This design was run with modified .lib files in place of the original ASAP7 PDK's. Gate delays, capacitances and power were changed (see the excerpt below), so these are not the results of the original ASAP7. The PDK's .lef, .gds and wire RC files are unchanged.

--- config.mk ---
export PLATFORM = asap7
export DESIGN_NAME = serial_sub8
export DESIGN_NICKNAME = d
export VERILOG_FILES = /design/src/rtl/serial_sub8.sv
export SDC_FILE = /design/constraint.sdc
export NUM_CORES = 1
export LEC_CHECK = 0
export BC_NLDM_LIB_FILES = /design/modified/asap7sc7p5t_AO_RVT_FF_nldm_211120.lib /design/modified/asap7sc7p5t_INVBUF_RVT_FF_nldm_220122.lib /design/modified/asap7sc7p5t_OA_RVT_FF_nldm_211120.lib /design/modified/asap7sc7p5t_SIMPLE_RVT_FF_nldm_211120.lib /design/modified/asap7sc7p5t_SEQ_RVT_FF_nldm_220123.lib
export BUFFER_PORTS_ARGS = -buffer_cell BUFx2_ASAP7_75t_R
export CAP_MARGIN = 5
export CORE_MARGIN = 1
export CORE_UTILIZATION = 56
export CORNER = BC
export CTS_CLUSTER_SIZE = 16
export DETAILED_ROUTE_END_ITERATION = 16
export GPL_ROUTABILITY_DRIVEN = 0
export PLACE_DENSITY = 0.87
export SLEW_MARGIN = 10
export SYNTH_ARGS = -nofsm -noshare
export SYNTH_HDL_FRONTEND = slang
export SYNTH_SLANG_ARGS = --single-unit
--- constraint.sdc ---
# times in ps, capacitances in fF
create_clock -name CLK -period 170 [get_ports CLK]
set_input_delay 25.5 -clock CLK [delete_from_list [all_inputs] [get_ports CLK]]
set_output_delay 25.5 -clock CLK [all_outputs]
set_load 1 [all_outputs]
--- src/rtl/serial_sub8.sv ---
// Bit-serial two's-complement subtractor O = I0 - I1, one bit per clock, LSB first.
// Optional signed-overflow output V is enabled by defining SERIAL_SUB_OVF_EN.
`timescale 1ns/1ps
module serial_sub8 #(
  parameter int WIDTH = 8
) (
  input  logic             CLK,
  input  logic             RESET,
  input  logic [WIDTH-1:0] I0,
  input  logic [WIDTH-1:0] I1,
  input  logic             IN_VALID,
  output logic             IN_READY,
  output logic [WIDTH-1:0] O,
  output logic             BOUT,
  output logic             OUT_VALID,
  input  logic             OUT_READY
`ifdef SERIAL_SUB_OVF_EN
  ,
  output logic             V
`endif
);

  localparam int CW = $clog2(WIDTH);
  localparam logic [CW-1:0] CNT_LAST = CW'(WIDTH - 1);

  typedef enum logic [1:0] {IDLE, RUN, DONE} state_t;

  state_t           state_q, state_d;
  logic [WIDTH-1:0] a_q, a_d, b_q, b_d, r_q, r_d, o_q, o_d;
  logic [CW-1:0]    cnt_q, cnt_d;
  logic             borrow_q, borrow_d, bout_q, bout_d;
  logic             in_ready_q, in_ready_d, out_valid_q, out_valid_d;
  logic             diff_bit_s, borrow_nxt_s;
`ifdef SERIAL_SUB_OVF_EN
  logic             sign_a_q, sign_a_d, sign_b_q, sign_b_d, v_q, v_d;
`endif

  // Full-subtractor cell on the current LSBs plus FSM next-state and datapath.
  always_comb begin
    state_d     = state_q;
    a_d         = a_q;
    b_d         = b_q;
    r_d         = r_q;
    o_d         = o_q;
    cnt_d       = cnt_q;
    borrow_d    = borrow_q;
    bout_d      = bout_q;
`ifdef SERIAL_SUB_OVF_EN
    sign_a_d    = sign_a_q;
    sign_b_d    = sign_b_q;
    v_d         = v_q;
`endif
    diff_bit_s   = a_q[0] ^ b_q[0] ^ borrow_q;
    borrow_nxt_s = (~a_q[0] & b_q[0]) | (~(a_q[0] ^ b_q[0]) & borrow_q);

    case (state_q)
      IDLE: begin
        if (IN_VALID) begin
          a_d      = I0;
          b_d      = I1;
          borrow_d = 1'b0;
          cnt_d    = {CW{1'b0}};
`ifdef SERIAL_SUB_OVF_EN
          sign_a_d = I0[WIDTH-1];
          sign_b_d = I1[WIDTH-1];
`endif
          state_d  = RUN;
        end else begin
          state_d  = IDLE;
        end
      end
      RUN: begin
        r_d      = {diff_bit_s, r_q[WIDTH-1:1]};
        a_d      = a_q >> 1;
        b_d      = b_q >> 1;
        borrow_d = borrow_nxt_s;
        cnt_d    = cnt_q + CW'(1);
        // The final cell emits the MSB, so the result is complete this edge.
        if (cnt_q == CNT_LAST) begin
          state_d = DONE;
          o_d     = r_d;
          bout_d  = borrow_nxt_s;
`ifdef SERIAL_SUB_OVF_EN
          v_d     = (sign_a_q != sign_b_q) & (diff_bit_s != sign_a_q);
`endif
        end else begin
          state_d = RUN;
        end
      end
      DONE: begin
        if (OUT_READY) begin
          state_d = IDLE;
        end else begin
          state_d = DONE;
        end
      end
      default: begin
        state_d = IDLE;
      end
    endcase

    in_ready_d  = (state_d == IDLE);
    out_valid_d = (state_d == DONE);
  end

  // State and datapath registers with synchronous reset.
  always_ff @(posedge CLK) begin
    if (RESET) begin
      state_q     <= IDLE;
      a_q         <= {WIDTH{1'b0}};
      b_q         <= {WIDTH{1'b0}};
      r_q         <= {WIDTH{1'b0}};
      o_q         <= {WIDTH{1'b0}};
      cnt_q       <= {CW{1'b0}};
      borrow_q    <= 1'b0;
      bout_q      <= 1'b0;
      in_ready_q  <= 1'b1;
      out_valid_q <= 1'b0;
`ifdef SERIAL_SUB_OVF_EN
      sign_a_q    <= 1'b0;
      sign_b_q    <= 1'b0;
      v_q         <= 1'b0;
`endif
    end else begin
      state_q     <= state_d;
      a_q         <= a_d;
      b_q         <= b_d;
      r_q         <= r_d;
      o_q         <= o_d;
      cnt_q       <= cnt_d;
      borrow_q    <= borrow_d;
      bout_q      <= bout_d;
      in_ready_q  <= in_ready_d;
      out_valid_q <= out_valid_d;
`ifdef SERIAL_SUB_OVF_EN
      sign_a_q    <= sign_a_d;
      sign_b_q    <= sign_b_d;
      v_q         <= v_d;
`endif
    end
  end

  assign IN_READY  = in_ready_q;
  assign OUT_VALID = out_valid_q;
  assign O         = o_q;
  assign BOUT      = bout_q;
`ifdef SERIAL_SUB_OVF_EN
  assign V         = v_q;
`endif

endmodule
--- asap7_excerpts/config.mk ---
# From asap7/config.mk (excerpt)
# The design's config.mk overrides what is set with ?=.
export DONT_USE_CELLS          = *x1p*_ASAP7* *xp*_ASAP7*
export DONT_USE_CELLS          += SDF* ICG*
export IO_PLACER_H             ?= M4
export IO_PLACER_V             ?= M5
export MIN_ROUTING_LAYER       ?= M2
export MIN_CLK_ROUTING_LAYER   ?= M4
export MAX_ROUTING_LAYER       ?= M7
--- asap7_excerpts/tech.lef ---
# From asap7/lef/asap7_tech_1x_201209.lef (excerpt)
LAYER M2
  TYPE ROUTING ;
  DIRECTION HORIZONTAL ;
  WIDTH 0.018 ;
  PITCH 0.045 0.036 ;
END M2
LAYER M3
  TYPE ROUTING ;
  DIRECTION VERTICAL ;
  PITCH 0.036 ;
  WIDTH 0.018 ;
END M3
LAYER M4
  TYPE ROUTING ;
  DIRECTION HORIZONTAL ;
  PITCH 0.048 ;
  WIDTH 0.024 ;
END M4
LAYER M5
  TYPE ROUTING ;
  DIRECTION VERTICAL ;
  PITCH 0.048 ;
  WIDTH 0.024 ;
END M5
LAYER M6
  TYPE ROUTING ;
  DIRECTION HORIZONTAL ;
  PITCH 0.064 ;
  WIDTH 0.032 ;
END M6
LAYER M7
  TYPE ROUTING ;
  DIRECTION VERTICAL ;
  PITCH 0.064 ;
  WIDTH 0.032 ;
  TYPE ROUTING ;
  DIRECTION VERTICAL ;
END M7
# From asap7/lef/asap7sc7p5t_28_R_1x_220121a.lef (excerpt)
SITE asap7sc7p5t
  CLASS CORE ;
  SIZE 0.054 BY 0.270 ;
END asap7sc7p5t
--- asap7_excerpts/setRC.tcl ---
# From asap7/setRC.tcl (excerpt)
# Resistance in kohm and capacitance in fF, per um of wire. Final timing uses extracted values instead.
set_layer_rc -layer M2 -resistance 4.62311E-02 -capacitance 1.84542E-01
set_layer_rc -layer M3 -resistance 3.63251E-02 -capacitance 1.53955E-01
set_layer_rc -layer M4 -resistance 2.03083E-02 -capacitance 1.89434E-01
set_layer_rc -layer M5 -resistance 1.93005E-02 -capacitance 1.71593E-01
set_layer_rc -layer M6 -resistance 1.18619E-02 -capacitance 1.76146E-01
set_layer_rc -layer M7 -resistance 1.25311E-02 -capacitance 1.47030E-01
set_wire_rc -signal -resistance 3.23151E-02 -capacitance 1.73323E-01
set_wire_rc -clock -resistance 5.13971E-02 -capacitance 1.44549E-01
--- asap7_excerpts/modified/cells.lib ---
/* modified .lib (not the original values) */
/* An excerpt, not the whole library; the values are the modified ones that the flow read. It holds,
   for a selection of cell families, the type with the most instances after synthesis of the first
   run. It also covers part of the worst setup path after layout of the first run. Delay tables are
   given for some arcs of that path, cut to the rows and columns near its slews and loads. Of an
   arc's conditions, only those that set its delay on the path are kept. The other tables are
   samples, cut to their first index points. Units and nominal conditions, the same in each file,
   are given once. Everything else is left out. */
/* /design/modified/asap7sc7p5t_AO_RVT_FF_nldm_211120.lib (modified) */
library (asap7sc7p5t_AO_RVT_FF_nldm_211120) {
  delay_model : table_lookup;
  capacitive_load_unit (1,ff);
  leakage_power_unit : "1pW";
  time_unit : "1ps";
  voltage_unit : "1V";
  input_threshold_pct_fall : 50;
  input_threshold_pct_rise : 50;
  nom_voltage : 0.77;
  output_threshold_pct_fall : 50;
  output_threshold_pct_rise : 50;
  slew_lower_threshold_pct_fall : 10;
  slew_lower_threshold_pct_rise : 10;
  slew_upper_threshold_pct_fall : 90;
  slew_upper_threshold_pct_rise : 90;
  lu_table_template (delay_template_7x7_x1) {
    variable_1 : input_net_transition;
    variable_2 : total_output_net_capacitance;
  }
  power_lut_template (power_template_7x7_x1) {
    variable_1 : input_transition_time;
    variable_2 : total_output_net_capacitance;
  }
  cell (AOI221x1_ASAP7_75t_R) {
    area : 0.20412;
    leakage_power () {
      value : 94.8629;
    }
    pin (Y) {
      direction : output;
      function : "(!A1 * !B1 * !C) + (!A1 * !B2 * !C) + (!A2 * !B1 * !C) + (!A2 * !B2 * !C)";
      max_capacitance : 46.08;
      timing () {
        related_pin : "A1";
        timing_sense : negative_unate;
        timing_type : combinational;
        cell_rise (delay_template_7x7_x1) {
          index_1 ("5, 10, 20");
          index_2 ("0.72, 1.44");
          values ( \
            "9.34042, 11.8835", \
            "10.2702, 12.8454", \
            "11.6966, 14.4594" \
          );
        }
      }
      internal_power () {
        related_pin : "C";
        when : "(!A1 * !A2 * !B1 * !B2)";
        rise_power (power_template_7x7_x1) {
          index_1 ("5, 10");
          index_2 ("0.72, 1.44, 2.88");
          values ( \
            "0.43786, 0.443196, 0.447812", \
            "0.427162, 0.432679, 0.435255" \
          );
        }
      }
    }
    pin (A1) {
      direction : input;
      capacitance : 0.800044;
    }
    pin (A2) {
      direction : input;
      capacitance : 0.762361;
    }
    pin (B1) {
      direction : input;
      capacitance : 0.802008;
    }
    pin (B2) {
      direction : input;
      capacitance : 0.768502;
    }
    pin (C) {
      direction : input;
      capacitance : 0.78174;
    }
  }
}
/* /design/modified/asap7sc7p5t_INVBUF_RVT_FF_nldm_220122.lib (modified) */
library (asap7sc7p5t_INVBUF_RVT_FF_nldm_211120) {
  lu_table_template (delay_template_7x7_x1) {
    variable_1 : input_net_transition;
    variable_2 : total_output_net_capacitance;
  }
  cell (BUFx2_ASAP7_75t_R) {
    area : 0.0729;
    leakage_power () {
      value : 84.3692;
    }
    pin (Y) {
      direction : output;
      function : "A";
      max_capacitance : 92.16;
    }
    pin (A) {
      direction : input;
      capacitance : 0.4097;
    }
  }
  cell (BUFx3_ASAP7_75t_R) {
    area : 0.08748;
    pin (Y) {
      direction : output;
      function : "A";
      max_capacitance : 92.16;
      timing () {
        related_pin : "A";
        timing_sense : positive_unate;
        timing_type : combinational;
        cell_rise (delay_template_7x7_x1) {
          index_1 ("10, 20");
          index_2 ("5.76, 11.52");
          values ( \
            "12.895, 16.7692", \
            "14.8879, 18.7307" \
          );
        }
      }
    }
    pin (A) {
      direction : input;
      capacitance : 0.492394;
    }
  }
  cell (INVx1_ASAP7_75t_R) {
    area : 0.04374;
    leakage_power () {
      value : 39.7918;
    }
    pin (Y) {
      direction : output;
      function : "!A";
      max_capacitance : 46.08;
    }
    pin (A) {
      direction : input;
      capacitance : 0.581159;
    }
  }
  cell (INVx2_ASAP7_75t_R) {
    area : 0.05832;
    pin (Y) {
      direction : output;
      function : "!A";
      max_capacitance : 92.16;
      timing () {
        related_pin : "A";
        timing_sense : negative_unate;
        timing_type : combinational;
        cell_fall (delay_template_7x7_x1) {
          index_1 ("5, 10, 20");
          index_2 ("2.88, 5.76");
          values ( \
            "5.14967, 7.95895", \
            "6.39122, 9.25998", \
            "8.17189, 11.7453" \
          );
        }
      }
    }
    pin (A) {
      direction : input;
      capacitance : 1.12238;
    }
  }
}
/* /design/modified/asap7sc7p5t_OA_RVT_FF_nldm_211120.lib (modified) */
library (asap7sc7p5t_OA_RVT_FF_nldm_211120) {
  lu_table_template (delay_template_7x7_x1) {
    variable_1 : input_net_transition;
    variable_2 : total_output_net_capacitance;
  }
  cell (OA211x2_ASAP7_75t_R) {
    area : 0.11664;
    leakage_power () {
      value : 128.548;
    }
    pin (Y) {
      direction : output;
      function : "(A1 * B * C) + (A2 * B * C)";
      max_capacitance : 92.16;
      timing () {
        related_pin : "B";
        timing_sense : positive_unate;
        timing_type : combinational;
        when : "(A1 * !A2 * C)";
        cell_rise (delay_template_7x7_x1) {
          index_1 ("10, 20");
          index_2 ("1.44, 2.88, 5.76");
          values ( \
            "19.1143, 21.7285, 26.0772", \
            "21.0572, 23.6719, 28.017" \
          );
        }
      }
    }
    pin (A1) {
      direction : input;
      capacitance : 0.568224;
    }
    pin (A2) {
      direction : input;
      capacitance : 0.59894;
    }
    pin (B) {
      direction : input;
      capacitance : 0.458868;
    }
    pin (C) {
      direction : input;
      capacitance : 0.469624;
    }
  }
}
/* /design/modified/asap7sc7p5t_SIMPLE_RVT_FF_nldm_211120.lib (modified) */
library (asap7sc7p5t_SIMPLE_RVT_FF_nldm_250407) {
  lu_table_template (delay_template_7x7) {
    variable_1 : input_net_transition;
    variable_2 : total_output_net_capacitance;
  }
  power_lut_template (power_template_7x7) {
    variable_1 : input_transition_time;
    variable_2 : total_output_net_capacitance;
  }
  cell (AND2x2_ASAP7_75t_R) {
    area : 0.08748;
    cell_leakage_power : 150.793;
    leakage_power () {
      value : 150.793;
    }
    pin (Y) {
      direction : output;
      function : "(A * B)";
      max_capacitance : 92.16;
      timing () {
        related_pin : "A";
        timing_sense : positive_unate;
        timing_type : combinational;
        cell_rise (delay_template_7x7) {
          index_1 ("5, 10");
          index_2 ("1.44, 2.88");
          values ( \
            "13.487, 15.7964", \
            "14.3872, 16.6944" \
          );
        }
      }
    }
    pin (A) {
      direction : input;
      capacitance : 0.497664;
    }
    pin (B) {
      direction : input;
      capacitance : 0.50777;
    }
  }
  cell (FAx1_ASAP7_75t_R) {
    area : 0.20412;
    cell_leakage_power : 183.242;
    leakage_power () {
      value : 183.242;
    }
    pin (CON) {
      direction : output;
      function : "(!A * !B) + (!A * !CI) + (!B * !CI)";
      max_capacitance : 46.08;
      timing () {
        related_pin : "A";
        timing_sense : negative_unate;
        timing_type : combinational;
        cell_rise (delay_template_7x7) {
          index_1 ("5, 10, 20");
          index_2 ("0.72, 1.44, 2.88");
          values ( \
            "11.0964, 14.0825, 19.9891", \
            "12.1663, 15.1625, 21.0866", \
            "14.1235, 17.1195, 23.0585" \
          );
        }
      }
    }
    pin (SN) {
      direction : output;
      function : "(A * B * !CI) + (A * !B * CI) + (!A * B * CI) + (!A * !B * !CI)";
      max_capacitance : 46.08;
    }
    pin (A) {
      direction : input;
      capacitance : 1.45073;
    }
    pin (B) {
      direction : input;
      capacitance : 1.59181;
    }
    pin (CI) {
      direction : input;
      capacitance : 1.17242;
    }
  }
  cell (NAND2x1_ASAP7_75t_R) {
    area : 0.08748;
    cell_leakage_power : 67.9112;
    leakage_power () {
      value : 67.9112;
    }
    pin (Y) {
      direction : output;
      function : "(!A) + (!B)";
      max_capacitance : 46.08;
      timing () {
        related_pin : "B";
        timing_sense : negative_unate;
        timing_type : combinational;
        cell_rise (delay_template_7x7) {
          index_1 ("40, 80, 160");
          index_2 ("0.72, 1.44");
          values ( \
            "16.1289, 20.5579", \
            "22.082, 27.9137", \
            "31.2818, 38.7847" \
          );
        }
      }
      internal_power () {
        related_pin : "B";
        rise_power (power_template_7x7) {
          index_1 ("5, 10");
          index_2 ("0.72, 1.44, 2.88");
          values ( \
            "0.253812, 0.277499, 0.299171", \
            "0.231492, 0.252042, 0.275945" \
          );
        }
      }
    }
    pin (A) {
      direction : input;
      capacitance : 1.07898;
    }
    pin (B) {
      direction : input;
      capacitance : 1.08055;
    }
  }
  cell (NOR2x1_ASAP7_75t_R) {
    area : 0.08748;
    cell_leakage_power : 55.5062;
    leakage_power () {
      value : 55.5062;
    }
    pin (Y) {
      direction : output;
      function : "(!A * !B)";
      max_capacitance : 46.08;
      timing () {
        related_pin : "A";
        timing_sense : negative_unate;
        timing_type : combinational;
        cell_rise (delay_template_7x7) {
          index_1 ("5, 10, 20");
          index_2 ("0.72, 1.44");
          values ( \
            "5.01103, 6.40619", \
            "5.91112, 7.35081", \
            "7.07073, 8.78723" \
          );
        }
      }
    }
    pin (A) {
      direction : input;
      capacitance : 0.91513;
    }
    pin (B) {
      direction : input;
      capacitance : 0.92752;
    }
  }
  cell (OR3x1_ASAP7_75t_R) {
    area : 0.08748;
    cell_leakage_power : 97.561;
    leakage_power () {
      value : 97.561;
    }
    pin (Y) {
      direction : output;
      function : "(A) + (B) + (C)";
      max_capacitance : 46.08;
    }
    pin (A) {
      direction : input;
      capacitance : 0.477197;
    }
    pin (B) {
      direction : input;
      capacitance : 0.447627;
    }
    pin (C) {
      direction : input;
      capacitance : 0.471776;
    }
  }
  cell (OR3x2_ASAP7_75t_R) {
    area : 0.10206;
    pin (Y) {
      direction : output;
      function : "(A) + (B) + (C)";
      max_capacitance : 92.16;
      timing () {
        related_pin : "A";
        timing_sense : positive_unate;
        timing_type : combinational;
        cell_fall (delay_template_7x7) {
          index_1 ("10, 20, 40");
          index_2 ("11.52, 23.04");
          values ( \
            "31.6233, 42.9541", \
            "33.886, 45.2456", \
            "38.3278, 49.6878" \
          );
        }
      }
    }
    pin (A) {
      direction : input;
      capacitance : 0.477837;
    }
    pin (B) {
      direction : input;
      capacitance : 0.447588;
    }
    pin (C) {
      direction : input;
      capacitance : 0.469688;
    }
  }
}
/* /design/modified/asap7sc7p5t_SEQ_RVT_FF_nldm_220123.lib (modified) */
library (asap7sc7p5t_SEQ_RVT_FF_nldm_220123) {
  lu_table_template (delay_template_7x7) {
    variable_1 : input_net_transition;
    variable_2 : total_output_net_capacitance;
  }
  power_lut_template (passive_power_template_7x1) {
    variable_1 : input_transition_time;
  }
  cell (DFFHQNx1_ASAP7_75t_R) {
    area : 0.2916;
    leakage_power () {
      value : 253.173;
    }
    pin (QN) {
      direction : output;
      function : "IQN";
      max_capacitance : 46.08;
      timing () {
        related_pin : "CLK";
        timing_sense : non_unate;
        timing_type : rising_edge;
        cell_rise (delay_template_7x7) {
          index_1 ("5, 10, 20");
          index_2 ("0.72, 1.44");
          values ( \
            "39.8308, 43.7617", \
            "41.6868, 45.5708", \
            "44.7122, 48.6455" \
          );
        }
      }
    }
    pin (CLK) {
      direction : input;
      capacitance : 0.422828;
      internal_power () {
        when : "(!D * !QN)";
        fall_power (passive_power_template_7x1) {
          index_1 ("5, 10, 20");
          values ( \
            "0.948919, 0.94126, 0.934443" \
          );
        }
      }
    }
    pin (D) {
      direction : input;
      capacitance : 0.503293;
    }
    ff (IQN,IQNN) {
      clocked_on : "CLK";
      next_state : "!D";
    }
  }
}
# results with the modified .lib
# Yosys cells after proc, flatten, opt, wreduce, memory -nomap -nowiden
# Index checks and enable logic that the tools add are counted.
# totals
register_bits	41
out_inout_bits	11
elab_cells	40
# op_classes
add_sub_neg	1
eq_ne	5
muxes	12
n_bitwise	7
reduce_logical	5
# op_table
cell	n
$pmux W8 S2	2
$mux W8	2
$pmux W2 S3	1
$pmux W3 S2	1
$eq A2 B2 Y1 const B	2
$logic_not A2 Y1	2
$mux W2	2
$reduce_and A2 Y1	2
$add A3 B1 Y3 const B	1
$eq A3 B3 Y1 const B	1
$mux W3	1
$and A1 B1 Y1	2
$eq A2 B1 Y1 const B	1
$mux W1	2
$ne A2 B2 Y1 const B	1
$not A1 Y1	2
$pmux W1 S2	1
$reduce_bool A2 Y1	1
$xor A1 B1 Y1	2
$or A1 B1 Y1	1

# Logic depth before layout (Yosys ltp)
# Gate-level depths: netlist of the first run.
# logic_depth
word_depth	5
ltp_mapped	6
mapped_depth_nobuf	5

# Worst setup path before layout of the first run
# No wires, ideal clock.
# synth_path
kind	flip-flop to flip-flop
startpoint	register cnt_q[0]
endpoint	register o_q[7] (netlist: O[7])
arrival_time_ps	126.2
t_required_ps	152.2
path_slack_ps	26.0
stages_incl_launch_ff	6
n_path_buf	1
path_cell_list	DFFHQNx1 OR3x1 OR3x2 BUFx12f NAND2x1 OA211x2
# synth_between
elab_chain_cells	2
# synth_rtl
element	line_no	source
start, declared	30	logic [CW-1:0] cnt_q, cnt_d;
start signal, assigned	114	cnt_q <= {CW{1'b0}};
start signal, assigned	130	cnt_q <= cnt_d;
$eq A3 B3 Y1	79	if (cnt_q == CNT_LAST) begin
$reduce_and A2 Y1 (no source line)	-	
end signal, assigned	113	o_q <= {WIDTH{1'b0}};
end, declared	29	logic [WIDTH-1:0] a_q, a_d, b_q, b_d, r_q, r_d, o_q, o_d;
# Every way passes these cells.
# A chain may end at the register's enable or synchronous reset.

# Worst setup path in the final report of the first run
# layout_path
startpoint	register state_q[1]
endpoint	register o_q[2] (netlist: O[2])
# layout_between
elab_chain_cells	2
# layout_rtl
element	line_no	source
start, declared	28	state_t state_q, state_d;
start signal, assigned	125	state_q <= state_d;
$eq A2 B1 Y1	56	case (state_q)
$reduce_and A2 Y1 (no source line)	-	
# Every way passes these cells.

# Use of the excerpt's cells after synthesis of the first run
# synth_cells_by_type
lib_cell	n	area_um2
DFFHQNx1	39	11.372
INVx1	25	1.094
NAND2x1	24	2.100
OA211x2	18	2.100
AOI221x1	12	2.449
BUFx2	9	0.656
AND2x2	5	0.437
BUFx3	3	0.262
OR3x1	3	0.262
NOR2x1	2	0.175
FAx1	1	0.204
OR3x2	1	0.102
INVx2	1	0.058
other types (14)	44	4.841
all cells	187	26.113

# Worst setup path after layout of the first run, arc by arc
# Extracted parasitics: loads include the wires, and delays are computed at the effective capacitance, not at the whole load.
# layout_launch
kind	flip-flop to flip-flop
launch_clock_arrival_ps	25.9
# layout_path_arcs
lib_cell	pins	edge_in_out	input_wire_delay_ps	input_transition_ps	output_load_fF	arc_delay_ps	t_out_ps
DFFHQNx1	CLK to QN	rise to rise	0.0	17.4	1.08	45.9	71.8
BUFx3	A to Y	rise to rise	0.1	17.5	9.97	16.6	88.4
INVx2	A to Y	rise to fall	1.2	18.2	3.18	8.1	97.7
OR3x2	A to Y	fall to fall	0.2	10.4	18.12	35.3	133.2
NAND2x1	B to Y	fall to rise	5.4	48.4	0.72	17.3	156.0
OA211x2	B to Y	rise to rise	0.1	18.8	0.59	19.3	175.3
# layout_capture
arrival_time_ps	175.4
t_required_ps	187.4
path_slack_ps	12.1

# results with the modified .lib
==> impl_metrics.ini, run 1 <==
[final_layout]
total_inserted_antenna_cells = 0
final_nets = 237
growth_of_design_area_from_synthesis_to_finish_pct = 12.7
drive_above_1_share = 0.415

[logic_synthesis]
count_of_synthesis_stage_warnings_from_yosys = 1
synth_top_cell_by_area = DFFHQNx1
post_synth_num_cell_types = 27
syn-num-nets = 208
avgSynthCellArea_sq_um = 0.140
ys_seq_elements = 39
ys_async_sr_fraction = 0
seq_area_frac_synth = 0.436
post_synth_inst_count = 187
synth_top_area_frac = 0.436
mappedNetlistArea_sq_um = 26.1
synth-main-ff-cell = DFFHQNx1
netlist_top_cells_area = DFFHQNx1 44%, AOI221x1 9.4%, NAND2x1 8.0%

[clock_network]
worst_setup_hold_path_clk_slew_ps = 17
cts_buffers = 5
clockRootBuffer = BUFx2
cts_repair_resize_count = 0
cts_tree = done
htree_num_levels = 2
worst_skew_pair.late_latency_ps = 26
cts-hold-fix-buffers = 0
tritoncts_num_sinks = 39
clk_path_buf_depth = 2
post-cts-setup-buffers = 0

[placement]
port-buffer-count = 30
minimum_setup_slack_after_placement_ps = 11.5
hpwlAfterDp_um = 285

[timing]
final-max-slew-violation-count = 0
period_share = 0.929
worst_pin_slew_ps = 51.7
finalWorstPathRequiredPeriod_ps = 158
fin_worst_skew_ps = 2.27
setup_viol = 0
tns_ps = 0
hold_viol = 0
max_transition_margin = 0.838
achievable-frequency_mhz = 6330
post-route-worst-setup-slack_ps = 12.1
rsz0062_at_grt = no

[floorplanning]
floorplan.initialDensity = 0.597
floorplan.die_area_sq_um = 77.9
number_of_cell_rows = 24
die_y_um = 8.83
core_region_area_sq_um = 43.7
io_pins = 31
dieWidth_um = 8.83

[detailed_routing]
wire_per_inst_um = 1.49
route.vias.total = 1675
first_iter_violations = 48
viasPerCell = 6.32
drt_pass_1_iters = 2
drt.antenna.violating_nets = 0
wl_um = 395
drc = 0

[setup_path]
cp_slowest_cell = DFFHQNx1
r2r.worst_path.cells = 5
cp_data_arrival_time_ps = 175
setup.worst_path.class = reg -> reg
crit_required_ps = 187
worstPathMaxFanout = 19
timing.critical_path.to_type = register
cp-start-kind = register
critical_path.max_stage_delay_ps = 46
cp_num_cells = 5
top_cell_family_by_delay_on_the_critical_path = simple AND/OR/NAND/NOR gates
worstPathBufferInverterCount = 2
crit_chain = BUFx3, INVx2, OR3x2, NAND2x1, OA211x2

[pwr]
seq_power_share = 0.634
internal-power_uw = 614
vdd_drop_max_mv = 4.86
power_density_nw_per_um2 = 26300
post-layout-total-power_uw = 773
power_frac_comb = 0.158
switching_share_of_total_power = 0.206
power_frac_clock = 0.208
static_leakage_uw = 0.0228
switching_power_uw = 159

[flow_run]
timing.max_cap.violations = 0

[outcome]
status = finished clean

[global_route]
grt_pass1_wl_um = 665
first_global_vias = 1586
maximum_number_of_pins_on_one_net_before_global_route_repair = 33
gr-total-overflow = 0
grt_util_all_layers = 0.0664

[min_path]
worstHoldPathCells = 3
hp_class = in -> reg
-- Yosys cell counts (2+ instances only) --
cell	instances
AOI221x1	12
OA211x2	18
BUFx2	9
OR3x1	3
BUFx3	3
OA21x2	14
AO32x1	4
NOR2x1	2
OAI21x1	2
OR4x1	2
AO21x1	11
NAND2x1	24
INVx1	25
BUFx6f	3
AND2x2	5
DFFHQNx1	39
-- through the flow --
step	area [sq um]	cells	hold slack (ps)	util
final	29.4	265	7.47	0.673
after global routing	29.4	265	5.03	0.673
after CTS	29.4	265	6.91	0.673
after detailed placement	28.8	257	38.4	0.659
after global placement	28.8	257	38.6	0.659
after floorplan	26.1	187	28.9	-
-- cell usage in the layout (no fill, tap or decap), drive strengths merged --
master,n
OAI21,2
AO32,4
BUF,45
AO21,12
OA21,14
INV,29
OR4,2
OR3,4
DFFHQN,39
NOR2,2
AOI221,12
AND2,6
AOI211,1
FA,1
AOI21,1
NAND2,24
OA211,18
AND4,1
-- area by class of cell --
| class | instances | area, sq um |
|---|---|---|
| clock buffer | 6 | 0.481 |
| inverter | 27 | 1.22 |
| multi-input combinational | 104 | 11.8 |
| clock inverter | 2 | 0.131 |
| fill | 225 | 14.3 |
| tap | 48 | 1.40 |
| sequential | 39 | 11.4 |
| timing repair buffer | 39 | 3.03 |
-- layer usage --
layer | wire, um | vias up | global-route usage
M7 | 0 | - | 0
M6 | 0 | 0 | 0
M5 | 22 | 0 | 0.0290
M4 | 39 | 20 | 0.0362
M3 | 179 | 81 | 0.117
M2 | 153 | 877 | 0.145
M1 | - | 697 | -
-- power by group through the flow --
stage / Sequential [uW] / Clock [uW] / Combinational, uW
after global routing: 491 / 172 / 127
after floorplan: 505 / 0 / 106
after global placement: 506 / 0 / 121
final: 490 / 161 / 122
after CTS: 491 / 162 / 122
after detailed placement: 506 / 0 / 122
-- state kept, by name, indices dropped and copies added (netlist names) --
| name | flops |
|---|---|
| BOUT | 1 |
| IN_READY | 1 |
| O | 8 |
| a_q | 8 |
| b_q | 8 |
| borrow_q | 1 |
| cnt_q | 3 |
| r_q | 7 |
| state_q | 2 |
-- kinds of logic after synthesis --
| kind of cell | after synthesis | synth area share |
|---|---|---|
| AO/OA/AOI/OAI | 64 | 0.308 |
| adder cells (fa/ha/maj) | 1 | 0.00782 |
| buffers and inverters | 44 | 0.113 |
| flip-flops | 39 | 0.436 |
| AND/OR/NAND/NOR | 39 | 0.136 |
-- tightest hold or removal path: cells and delay by family --
kind,cells,cell delay [ps]
AND/OR/NAND/NOR,1,10
buffers and inverters,1,7
AO/OA/AOI/OAI,1,6
-- final timing paths --
check                           startpoint    endpoint  slack, ps
worst max register to register  state_q[1]        O[2]         12
worst min register to register      a_q[6]      a_q[6]         45
worst min-delay path             OUT_READY  state_q[1]          7
worst max-delay path            state_q[1]        O[2]         12
Note: power is estimated with default switching activity, not from simulation.
==> inputs of run 2 (changes only) <==
- CELL_PAD_IN_SITES_DETAIL_PLACEMENT: unset -> 0
- CELL_PAD_IN_SITES_GLOBAL_PLACEMENT: unset -> 1
- CORE_UTILIZATION: 56 -> 45
# results with the modified .lib
==> impl_metrics.ini, run 2 (synthesis results as in run 1) <==
[detailed_routing]
wl_um = 423
first_iter_violations = 46
wire_per_inst_um = 1.54
drc = 0
drt_pass_1_iters = 3
route.vias.total = 1683
viasPerCell = 6.14
drt.antenna.violating_nets = 0

[final_layout]
layout.area.seq_sq_um = 11.4
mostFrequentLayoutCells = 39 x DFFHQNx1, 35 x BUFx2, 25 x INVx1
layout.cells.most_common = DFFHQNx1
final_cell_count_no_fill = 274
final_nets = 240
total_inserted_antenna_cells = 0
multi_input_gate_area_sq_um = 11.8
growth_of_design_area_from_synthesis_to_finish_pct = 14.9
drive_above_1_share = 0.423
fill_cells = 297

[timing]
achievable-frequency_mhz = 6520
fin_worst_skew_ps = 2.00
setup_viol = 0
worst_pin_slew_ps = 48.4
max_transition_margin = 0.849
finalWorstPathRequiredPeriod_ps = 153
hold_viol = 0
final-max-slew-violation-count = 0
rsz0062_at_grt = no
tns_ps = 0
period_share = 0.902

[floorplanning]
core_region_area_sq_um = 55.1
die_y_um = 9.62
io_pins = 31
number_of_cell_rows = 27
floorplan.initialDensity = 0.474
floorplan.die_area_sq_um = 92.5
dieWidth_um = 9.62

[pwr]
static_leakage_uw = 0.0232
power_frac_comb = 0.157
switching_power_uw = 155
power_frac_clock = 0.223
switching_share_of_total_power = 0.195
vdd_drop_max_mv = 4.84
internal-power_uw = 638
seq_power_share = 0.620
power_density_nw_per_um2 = 26400

[setup_path]
cp_data_arrival_time_ps = 170
setup.worst_path.class = reg -> reg
cp_slowest_cell = DFFHQNx1
crit_chain = OR3x1, OR3x2, NAND2x1, OA211x2
timing.critical_path.to_type = register
cp-start-kind = register
crit_required_ps = 187
critical_path.max_stage_delay_ps = 48
worstPathMaxFanout = 18

[outcome]
status = finished clean

[clock_network]
worst_skew_pair.late_latency_ps = 25
worst_setup_hold_path_clk_slew_ps = 17
cts-hold-fix-buffers = 0
clockRootBuffer = BUFx2
cts_tree = done
cts_buffers = 5
tritoncts_num_sinks = 39
clk_path_buf_depth = 2
htree_num_levels = 2
cts_repair_resize_count = 0
post-cts-setup-buffers = 0

[placement]
post-place-cells = 266
hpwlAfterDp_um = 304
port-buffer-count = 30

[global_route]
grt_pass1_wl_um = 718
grt_util_all_layers = 0.0620
gr-total-overflow = 0
first_global_vias = 1686
maximum_number_of_pins_on_one_net_before_global_route_repair = 25

[min_path]
hp_class = in -> reg

[flow_run]
timing.max_cap.violations = 0
[run 2: cell count changes in the layout (fill, tap and decap cells not counted)]
cell and change:
BUFx3 +2, BUFx4 +1, INVx3 -1, BUFx4f +1
BUFx6f +1, INVx2 -1
[run 2: critical path: cells and delay by family (launching register included)]
family,cells,cell delay [ps]
AOI/OAI and AO/OA,1,19
DFF,1,48
and+or+nand+nor,3,74
[run 2: layout make-up]
| class | instances | share of cell area |
|---|---|---|
| Clock buffer | 8 | 0.0233 |
| Multi-Input combinational cell | 104 | 0.393 |
| Tap cell | 54 | 0.0525 |
| Inverter | 27 | 0.0408 |
| Timing Repair Buffer | 42 | 0.112 |
| Sequential cell | 39 | 0.379 |
[run 2: final timing paths]
kind,startpoint,cells past startpoint,to,slack (ps)
worst max-delay path,cnt_q[2],4,O[2],17
worst min-delay path,OUT_READY,3,state_q[1],9
worst max register to register,cnt_q[2],4,O[2],17
worst min register to register,a_q[6],1,a_q[6],45
[run 2: per-layer routing]
metal	wire (um)	GRT usage
M2	172	0.131
M3	200	0.119
M4	34	0.0278
M7	0	0
M6	0	0
M5	15	0.0253
[run 2: power by group through the flow]
stage	Clock, uW	Sequential [uW]	Combinational (uW)
finish	177	491	125
global placement	0	506	124
CTS	179	491	125
detailed placement	0	506	125
floorplan	0	505	106
global route	190	492	130
[run 2: per-stage QoR]
stage                     hold slack, ps  area [sq um]  power (uW)  setup slack [ps]   util
after floorplan                     28.9          26.1         610              26.0      -
after global placement              37.7          29.3         630              15.9  0.532
after detailed placement            38.3          29.3         631              14.1  0.532
after CTS                           8.27          30.0         796              17.6  0.544
after global routing                6.35          30.0         811              9.18  0.544
final                               8.65          30.0         793              16.7  0.544
==> inputs of run 3 (changes only) <==
- CORE_MARGIN: 1 -> unset
- CORE_UTILIZATION: 45 -> 48
- PLACE_DENSITY: 0.87 -> 0.92
- clock period: 170 -> 194 ps (I/O delays scaled with it)
# results with the modified .lib
==> impl_metrics.ini, run 3 (synthesis results as in run 1) <==
[outcome]
status = finished clean

[global_route]
grt_util_all_layers = 0.0609
grt_pass1_wl_um = 681
m4_usage = 0.0281
gr-max-usage-layer = M2
grt_util_m3 = 0.113
gr-usage-m2 = 0.131
maximum_number_of_pins_on_one_net_before_global_route_repair = 21
first_global_vias = 1617
gr-total-overflow = 0

[final_layout]
layout.area.seq_sq_um = 11.4
multi_input_gate_area_sq_um = 11.8
growth_of_design_area_from_synthesis_to_finish_pct = 12.6
drive_above_1_share = 0.407
final_cell_count_no_fill = 268
total_inserted_antenna_cells = 0
final_nets = 234
mostFrequentLayoutCells = 39 x DFFHQNx1, 35 x BUFx2, 25 x INVx1
layout.cells.most_common = DFFHQNx1
fill_cells = 284

[detailed_routing]
drt_pass_1_iters = 3
drt.antenna.violating_nets = 0
first_iter_violations = 26
route.vias.total = 1661
wl_um = 402
drc = 0
viasPerCell = 6.20
wire_per_inst_um = 1.50

[timing]
period_share = 0.838
hold_viol = 0
rsz0062_at_grt = no
worst_pin_slew_ps = 56.9
final-max-slew-violation-count = 0
max_transition_margin = 0.822
setup_viol = 0
achievable-frequency_mhz = 6150
post-route-worst-setup-slack_ps = 31.4
fin_worst_skew_ps = 1.93
finalWorstPathRequiredPeriod_ps = 163
final.hold.worst_slack_ps = 11.4
tns_ps = 0

[clock_network]
htree_num_levels = 2
cts_buffers = 5
cts_repair_resize_count = 0
worst_setup_hold_path_clk_slew_ps = 16
worst_skew_pair.late_latency_ps = 25
post-cts-setup-buffers = 0
clk_path_buf_depth = 2
cts-hold-fix-buffers = 0
clockRootBuffer = BUFx2
tritoncts_num_sinks = 39
cts_tree = done

[floorplanning]
floorplan.initialDensity = 0.488
core_region_area_sq_um = 53.5
floorplan.die_area_sq_um = 87.9
dieWidth_um = 9.38
number_of_cell_rows = 27
die_y_um = 9.38
io_pins = 31

[setup_path]
cp_data_arrival_time_ps = 180
cp-start-kind = register
worstPathMaxFanout = 19
rrSetupSlack_ps = 31
crit_required_ps = 211
setup.worst_path.class = reg -> reg
timing.critical_path.to_type = register

[pwr]
static_leakage_uw = 0.0225
post-layout-total-power_uw = 681
vdd_drop_max_mv = 4.63
power_density_nw_per_um2 = 23100

[placement]
hpwlAfterDp_um = 288
post-place-cells = 260
minimum_setup_slack_after_placement_ps = 28.9
port-buffer-count = 30

[min_path]
hp_class = in -> reg

[flow_run]
timing.max_cap.violations = 0
run 3: cell count changes in the layout (fill, tap and decap cells not counted):
| cell | delta |
|---|---|
| BUFx4 | +1 |
| BUFx4f | -2 |
| INVx2 | +1 |
| BUFx3 | -6 |
run 3: worst paths after layout:
check	startpoint	endpoint	cells past startpoint
setup / recovery	cnt_q[0]	O[0]	4
hold / removal	OUT_READY	state_q[1]	3
setup reg to reg	cnt_q[0]	O[0]	4
hold reg to reg	a_q[3]	a_q[3]	1
run 3: per-layer routing:
metal  vias up  routed length, um
M3          79                185
M7           -                  0
M1         691                  -
M4          19                 35
M6           0                  0
M2         872                165
M5           0                 15
run 3: layout make-up:
class                   count  share of cell area
clock buffers               7              0.0193
clock inverters             1             0.00198
inverters                  27              0.0416
multi-input cells         104               0.401
flip-flops and latches     39               0.387
well taps                  54              0.0535
repair buffers             36              0.0962
run 3: power breakdown:
part	switching (uW)	leakage (uW)	internal, uW	total (uW)
logic	42.9	0.0115	62.9	106
registers	9.52	0.0106	421	431
clock network	82.0	0.000398	62.1	144
run 3: critical path, cell delays in order (launching register included):
cell and delay, ps:
DFFHQNx1 53, OR3x1 23, OR3x2 37, NAND2x1 17, OA211x2 19
run 3: metrics by stage:
step,cell area [sq um],utilization
after floorplan,26.1,-
after global placement,28.8,0.538
after detailed placement,28.8,0.538
after CTS,29.4,0.549
after global routing,29.4,0.549
final,29.4,0.549
